### src/rtl/ibex_trace_pkg.sv
// Shared types for the RVFI trace buffer.
// Optional feature macro: RVFI_TRACE_MEM_EN adds memory-access fields to trace_rec_t.
package ibex_trace_pkg;

  localparam int unsigned OverflowCntW = 16;
  localparam int unsigned OrderW       = 16;

  typedef enum logic [1:0] {
    IDLE,
    CAPTURE,
    FROZEN
  } trace_state_e;

  // One retired-instruction record as held in the buffer.
  typedef struct packed {
`ifdef RVFI_TRACE_MEM_EN
    logic [31:0]       mem_addr;
    logic [3:0]        mem_mask;
    logic              mem_we;
`endif
    logic [31:0]       pc;
    logic [31:0]       insn;
    logic [OrderW-1:0] order;
    logic [4:0]        rd_addr;
    logic [31:0]       rd_wdata;
    logic              trap;
    logic              gap;
  } trace_rec_t;

endpackage

### src/rtl/ibex_trace_fifo.sv
// Synchronous circular FIFO with extra-MSB pointers.
// Ports: clk_i/rst_ni clock and async active-low reset; clear flushes pointers;
// push/wdata write request; pop read request; rdata head entry; empty/full
// status; level occupancy.
module ibex_trace_fifo #(
  parameter int unsigned Depth = 16,
  parameter int unsigned Width = 8,
  localparam int unsigned AddrW = $clog2(Depth),
  localparam int unsigned PtrW  = AddrW + 1
) (
  input  logic             clk_i,
  input  logic             rst_ni,
  input  logic             clear,
  input  logic             push,
  input  logic [Width-1:0] wdata,
  input  logic             pop,
  output logic [Width-1:0] rdata,
  output logic             empty,
  output logic             full,
  output logic [PtrW-1:0]  level
);

  logic [Width-1:0] mem [Depth];
  logic [PtrW-1:0]  wptr;
  logic [PtrW-1:0]  rptr;
  logic             do_push;
  logic             do_pop;

  assign empty   = (wptr == rptr);
  assign full    = (wptr[AddrW] != rptr[AddrW]) &&
                   (wptr[AddrW-1:0] == rptr[AddrW-1:0]);
  assign do_pop  = pop & ~empty;
  // A full FIFO still accepts a write when the head leaves in the same cycle.
  assign do_push = push & (~full | do_pop);
  assign level   = wptr - rptr;
  assign rdata   = mem[rptr[AddrW-1:0]];

  // Pointers and storage; storage resets to zero so the head never reads X.
  always_ff @(posedge clk_i or negedge rst_ni) begin
    if (!rst_ni) begin
      wptr <= '0;
      rptr <= '0;
      for (int unsigned i = 0; i < Depth; i++) begin
        mem[AddrW'(i)] <= '0;
      end
    end else if (clear) begin
      wptr <= '0;
      rptr <= '0;
    end else begin
      if (do_push) begin
        mem[wptr[AddrW-1:0]] <= wdata;
        wptr                 <= wptr + PtrW'(1);
      end
      if (do_pop) begin
        rptr <= rptr + PtrW'(1);
      end
    end
  end

endmodule

### src/rtl/ibex_rvfi_trace_buf.sv
// Captures RVFI retirement records into a circular buffer drained over valid/ready.
// Ports: clk_i/rst_ni clock and async active-low reset; enable_i capture enable;
// clear_i synchronous flush; rvfi_* retirement inputs; out_valid_o/out_ready_i/
// out_record_o drain port; level_o occupancy; overflow_cnt_o saturating drop
// count; frozen_o set while capture is frozen after a trap.
// Optional feature macro: RVFI_TRACE_MEM_EN stores memory-access info per record.
module ibex_rvfi_trace_buf
  import ibex_trace_pkg::*;
#(
  parameter int unsigned Depth      = 16,
  parameter bit          StopOnTrap = 1'b0,
  localparam int unsigned LvlW      = $clog2(Depth) + 1
) (
  input  logic                    clk_i,
  input  logic                    rst_ni,
  input  logic                    enable_i,
  input  logic                    clear_i,
  input  logic                    rvfi_valid,
  input  logic [63:0]             rvfi_order,
  input  logic [31:0]             rvfi_insn,
  input  logic                    rvfi_trap,
  input  logic [31:0]             rvfi_pc_rdata,
  input  logic [4:0]              rvfi_rd_addr,
  input  logic [31:0]             rvfi_rd_wdata,
  input  logic [31:0]             rvfi_mem_addr,
  input  logic [3:0]              rvfi_mem_rmask,
  input  logic [3:0]              rvfi_mem_wmask,
  output logic                    out_valid_o,
  input  logic                    out_ready_i,
  output trace_rec_t              out_record_o,
  output logic [LvlW-1:0]         level_o,
  output logic [OverflowCntW-1:0] overflow_cnt_o,
  output logic                    frozen_o
);

  localparam int unsigned RecW = $bits(trace_rec_t);

  trace_state_e    state;
  trace_rec_t      rec;
  logic [RecW-1:0] fifo_rdata;
  logic            fifo_empty;
  logic            fifo_full;
  logic            gap_pending;
  logic            pop;
  logic            push_req;
  logic            push_ok;
  logic            drop;
  logic            unused_order;

  assign unused_order = ^rvfi_order[63:OrderW];

  assign pop      = out_valid_o & out_ready_i;
  assign push_req = (state == CAPTURE) & rvfi_valid;
  assign push_ok  = push_req & (~fifo_full | pop);
  assign drop     = push_req & fifo_full & ~pop;

  // Record packing.
  always_comb begin
    rec          = '0;
    rec.pc       = rvfi_pc_rdata;
    rec.insn     = rvfi_insn;
    rec.order    = rvfi_order[OrderW-1:0];
    rec.rd_addr  = rvfi_rd_addr;
    rec.rd_wdata = rvfi_rd_wdata;
    rec.trap     = rvfi_trap;
    rec.gap      = gap_pending;
`ifdef RVFI_TRACE_MEM_EN
    rec.mem_addr = rvfi_mem_addr;
    rec.mem_mask = rvfi_mem_rmask | rvfi_mem_wmask;
    rec.mem_we   = |rvfi_mem_wmask;
`endif
  end

`ifndef RVFI_TRACE_MEM_EN
  logic unused_mem;
  assign unused_mem = ^{rvfi_mem_addr, rvfi_mem_rmask, rvfi_mem_wmask};
`endif

  ibex_trace_fifo #(
    .Depth (Depth),
    .Width (RecW)
  ) u_fifo (
    .clk_i  (clk_i),
    .rst_ni (rst_ni),
    .clear  (clear_i),
    .push   (push_ok),
    .wdata  (rec),
    .pop    (pop),
    .rdata  (fifo_rdata),
    .empty  (fifo_empty),
    .full   (fifo_full),
    .level  (level_o)
  );

  assign out_valid_o  = ~fifo_empty;
  assign out_record_o = trace_rec_t'(fifo_rdata);

  // Capture FSM plus drop/gap accounting; clear overrides everything.
  always_ff @(posedge clk_i or negedge rst_ni) begin
    if (!rst_ni) begin
      state          <= IDLE;
      frozen_o       <= 1'b0;
      gap_pending    <= 1'b0;
      overflow_cnt_o <= '0;
    end else if (clear_i) begin
      state          <= enable_i ? CAPTURE : IDLE;
      frozen_o       <= 1'b0;
      gap_pending    <= 1'b0;
      overflow_cnt_o <= '0;
    end else begin
      case (state)
        IDLE: begin
          if (enable_i) begin
            state <= CAPTURE;
          end
        end
        CAPTURE: begin
          if (StopOnTrap && push_ok && rvfi_trap) begin
            state    <= FROZEN;
            frozen_o <= 1'b1;
          end else if (!enable_i) begin
            state <= IDLE;
          end
        end
        FROZEN: begin
          state    <= FROZEN;
          frozen_o <= 1'b1;
        end
        default: begin
          state    <= IDLE;
          frozen_o <= 1'b0;
        end
      endcase

      if (drop) begin
        gap_pending <= 1'b1;
        if (overflow_cnt_o != '1) begin
          overflow_cnt_o <= overflow_cnt_o + OverflowCntW'(1);
        end
      end else if (push_ok) begin
        gap_pending <= 1'b0;
      end
    end
  end

endmodule

### config.mk
export PLATFORM = asap7
export DESIGN_NAME = ibex_rvfi_trace_buf
export DESIGN_NICKNAME = d
export VERILOG_FILES = /design/src/rtl/ibex_trace_pkg.sv /design/src/rtl/ibex_trace_fifo.sv /design/src/rtl/ibex_rvfi_trace_buf.sv
export SDC_FILE = /design/constraint.sdc
export NUM_CORES = 2
export LEC_CHECK = 0
export BUFFER_PORTS_ARGS = -buffer_cell BUFx2_ASAP7_75t_R
export CORE_ASPECT_RATIO = 2
export CORE_MARGIN = 3
export CORE_UTILIZATION = 43
export CORNER = TC
export DETAILED_ROUTE_END_ITERATION = 16
export GPL_TIMING_DRIVEN = 0
export RECOVER_POWER = 50
export REMOVE_ABC_BUFFERS = 1
export SETUP_SLACK_MARGIN = 10.0
export SLEW_MARGIN = 10
export SYNTH_ARGS = -nofsm -noshare
export SYNTH_HDL_FRONTEND = slang
export SYNTH_HIERARCHICAL = 1
export SYNTH_MINIMUM_KEEP_SIZE = 0
export SYNTH_SLANG_ARGS = --single-unit
export TNS_END_PERCENT = 5
### constraint.sdc
# times in ps, capacitances in fF
create_clock -name clk_i -period 1330 [get_ports clk_i]
set_input_delay 66.5 -clock clk_i [delete_from_list [all_inputs] [get_ports clk_i]]
set_output_delay 66.5 -clock clk_i [all_outputs]
set_load 0.5 [all_outputs]
==> summary.txt <==
Detailed routing
  – M3 WL: 19.87 mm
  – DRC: 0
  – Initial DRC Count: 2550
  – Vias per cell: approximately 7.8
  – TritonRoute pass-1 iters: 7
  – DRT antenna net count: 0
  – Vias: 102800
  – WL M2: 13.72 mm
  – M4 Wirelength: 3.531 mm
  – DRT Wirelength: 37.70 mm
  – Routed len/inst: 2.873 µm

Clock tree
  – H-tree lvl count: 3
  – Root Driver: BUFx16f
  – Clock insertion delay at the later pin of the skew report: 120 ps
  – Clock buffer depth: 3
  – Hold-fix buffers at CTS: 425
  – Postcts setup bufs: 0
  – Worst-path clk slew: 17 ps
  – TritonCTS clock tree: built
  – Clock sink total: 1934
  – CTS Buf Count: 96

Placement
  – Number of port buffers: approximately 270
  – Setup WS pre-CTS: 560.8 ps
  – Placed cell count: 12520
  – Placed instance area: 0.001635 mm²
  – GPL Wtd Cong: between 0.5 and 0.6
  – HPWL Detailed: 25.45 mm

Pwr
  – Clock share of power: 0.399
  – Worst vdd ir: 0.001603 V
  – LEAKAGE: 1657 nW
  – Switching Power: 0.9551 mW
  – Internal: 2.715 mW
  – Gate power share: 0.149
  – Reg power frac: 0.452
  – Switching share of power: 0.2601
  – PwrDens: roughly 2200 mW/mm²

Finish
  – Sequential Area: 733.1 µm²
  – Area grow syn2layout: 17.08%
  – Post-Layout Cell Count: 13120
  – Fillers: 16540
  – Design area: 0.001707 mm²
  – Footprint of the multi-input gates: 627.2 µm²
  – Nets@finish: 12490
  – Ratio of cells with drive above 1 in the final layout: 0.3300
  – Diode count: 0

Synthesis
  – Synth warn: 33
  – Seq cells post-synth: 1934
  – Synth top area share: 0.5028
  – Sequential fraction of the synthesis area: 0.5028
  – Post-synth top flop: DFFASRHQNx1
  – Post-Syn Area: 0.001458 mm²
  – Synth unique cells: 35
  – Average size of a mapped cell: 0.1462 µm²
  – FFs w/ async S/R, synth: 1.000
  – Synthesized instance count: 9973
  – Cell taking the most area after synthesis: DFFASRHQNx1
  – Largest cells by area after synthesis: DFFASRHQNx1, NAND2x1, OA21x2

Setup path
  – Setup crit start: rst_ni
  – Req. time, crit path: 1470 ps
  – Crit path max fanout: 89
  – Setup crit end: u_fifo/mem[1657]$_DFFE_PN0P_
  – R2r endpoint: u_fifo/mem[1623]$_DFFE_PN0P_
  – Buffers and inverters on the worst path: 13
  – Startpoint Class: primary input
  – Worst Reg2Reg Path Length in Cells: 15
  – Top delay family on crit path: buffers and inverters
  – CP Capture Type: async pin
  – Worst stage delay on the critical path: 188 ps
  – Arr. time, crit path: 1247 ps
  – Most used cell along the critical path: BUFx2
  – Path type of the worst setup path: primary input to async pin
  – Crit-path slowest cell: BUFx2
  – Reg-to-reg slack, setup: 368 ps
  – Crit Reg-Reg Startpoint: u_fifo/rptr[3]$_DFFE_PN0P_
  – Critical path depth: 13
  – Worst path cell trace: BUFx2, BUFx2, BUFx2, BUFx2, BUFx4, BUFx2, BUFx2, BUFx2, BUFx24, BUFx24, BUFx24, BUFx2, BUFx2

Timing
  – Final setup fails: 0
  – Period utilization: 0.8328
  – Final worst clock skew: 20.14 ps
  – Max_slew headroom: -0.5027
  – Max Fclk: 902.9 MHz
  – Fin. Hold Viols: 0
  – Final WS setup: 222.4 ps
  – RSZ-0062 raised after global routing: false
  – Min cycle time layout: 1108 ps
  – Slew at the pin closest to its max-slew limit: 480.8 ps
  – Max Transition Viols Final: 925

Run status
  – Failing checks: slew limit
  – Status: finished with violations

Worst hold path
  – HP Class: primary input to flop

Floorplan
  – Number of I/O pins: roughly 350
  – Total core area: 0.003377 mm²
  – DIE HEIGHT: 88.35 µm
  – Die area: 0.004168 mm²
  – Initial core utilization: 0.4317
  – Die width: roughly 47 µm
  – Cell Rows: 304

Run
  – Total of max-cap violations: 0

GRT
  – Global-route wire length before repair: 55.90 mm
  – Largest net degree at the start of global routing: 94
  – GRT Total Usage: 0.1050
  – GRT overflow: 0
  – Vias in the first global route: 93300
==> power groups by stage <==
| stage | clock network (mW) | logic [mW] | registers [mW] |
|---|---|---|---|
| 3_5_place_dp | 0 | 0.534 | 1.69 |
| 6_report | 1.46 | 0.549 | 1.66 |
| 2_1_floorplan | 0 | 0.413 | 1.70 |
| 3_3_place_gp | 0 | 0.579 | 1.90 |
| 4_1_cts | 1.48 | 0.558 | 1.66 |
| 5_1_grt | 1.53 | 0.581 | 1.66 |
==> state kept, by name, indices dropped and copies added (netlist names) <==
name            flops
frozen_o            1
gap_pending         1
overflow_cnt_o     16
state               2
u_fifo/mem       1904
u_fifo/rptr         5
u_fifo/wptr         5
==> layout make-up <==
| type | count | share of cell area |
|---|---|---|
| Multi-Input combinational cell | 6488 | 0.3674 |
| Clock buffer | 136 | 0.02875 |
| Tie cell | 1934 | 0.04955 |
| Clock inverter | 44 | 0.002810 |
| Tap cell | 761 | 0.01300 |
| Inverter | 633 | 0.01630 |
| Timing Repair Buffer | 1192 | 0.09276 |
| Sequential cell | 1934 | 0.4294 |
==> cells in the mapped netlist (126+ instances only) <==
| master | instances |
|---|---|
| OA211x2 | 525 |
| BUFx3 | 185 |
| DFFASRHQNx1 | 1934 |
| OR3x1 | 126 |
| AO21x1 | 324 |
| NOR2x1 | 127 |
| AO33x2 | 144 |
| NAND2x1 | 2989 |
| INVx1 | 633 |
| BUFx2 | 727 |
| OA21x2 | 1818 |
| AND2x2 | 133 |
==> cell usage in the layout (no fill, tap or decap), types with 12 or more instances in the layout <==
cell and instances:
NAND2x1 2989, DFFASRHQNx1 1934, TIEHIx1 1934, OA21x2 1818
BUFx2 751, INVx1 629, OA211x2 525, AO21x1 323
BUFx6f 192, AO33x2 144, AND2x2 133, NOR2x1 127
OR3x1 126, BUFx24 126, BUFx16f 123, AO32x1 72
OR4x1 59, AND3x1 55, BUFx12f 50, BUFx10 47
OA33x2 47, BUFx12 19, INVx4 16, INVx3 14
BUFx8 12
==> worst reg2reg max path, stage delays in order (launching register included) <==
cell and delay, ps:
DFFASRHQNx1 104, BUFx2 62, BUFx2 54, XNOR2x1 34, AND5x1 109, OAI21x1 63
AND2x2 50, INVx1 55, OR5x1 43, AO21x1 65, BUFx2 69, BUFx2 74
BUFx16f 45, BUFx16f 37, BUFx12f 30, OA21x2 37
==> cell families (layout without fill, tap and decap cells) <==
group,Yosys count,after routing,synth area share
buf+inv,1549,2005,0.06691
compound gates,2958,2958,0.2164
flops,1934,1934,0.5028
other cells,2,1934,0.00005999
simple gates,3513,3513,0.2118
xor+xnor,14,14,0.001580
fa+ha+maj,3,3,0.0004199
==> layer usage <==
layer,vias up,share of wire,global-route usage
M1,35670,-,-
M2,60620,0.36,0.2449
M3,6185,0.53,0.2312
M4,347,0.094,0.01939
M5,2,0.015,0.01219
M6,0,0.000080,0
M7,-,0,0
==> per-stage QoR <==
step	power (mW)	hold WS [ps]	util	TNS, ps
finish	3.672	19.98	0.5055	0
global route	3.769	4.770	0.5055	0
CTS	3.694	0.04005	0.5092	0
detailed placement	2.228	64.31	0.4841	0
global placement	2.474	61.44	0.4484	-
floorplan	2.111	45.34	-	-8264900
==> how the worst min path moves through the flow <==
stage,startpoint,slack (ps),end,depth (start not counted)
5_1_grt,rvfi_insn[15],5,u_fifo/mem[903]$_DFFE_PN0P_,3
2_1_floorplan,rst_ni,45,frozen_o$_DFFE_PN0P_,0
6_report,rvfi_insn[15],20,u_fifo/mem[903]$_DFFE_PN0P_,3
3_3_place_gp,overflow_cnt_o[15]$_DFFE_PN0P_,61,overflow_cnt_o[15]$_DFFE_PN0P_,1
3_5_place_dp,overflow_cnt_o[15]$_DFFE_PN0P_,64,overflow_cnt_o[15]$_DFFE_PN0P_,1
4_1_cts,rvfi_insn[31],0.04,u_fifo/mem[800]$_DFFE_PN0P_,4
No activity file was read; power rests on OpenSTA's default activity.
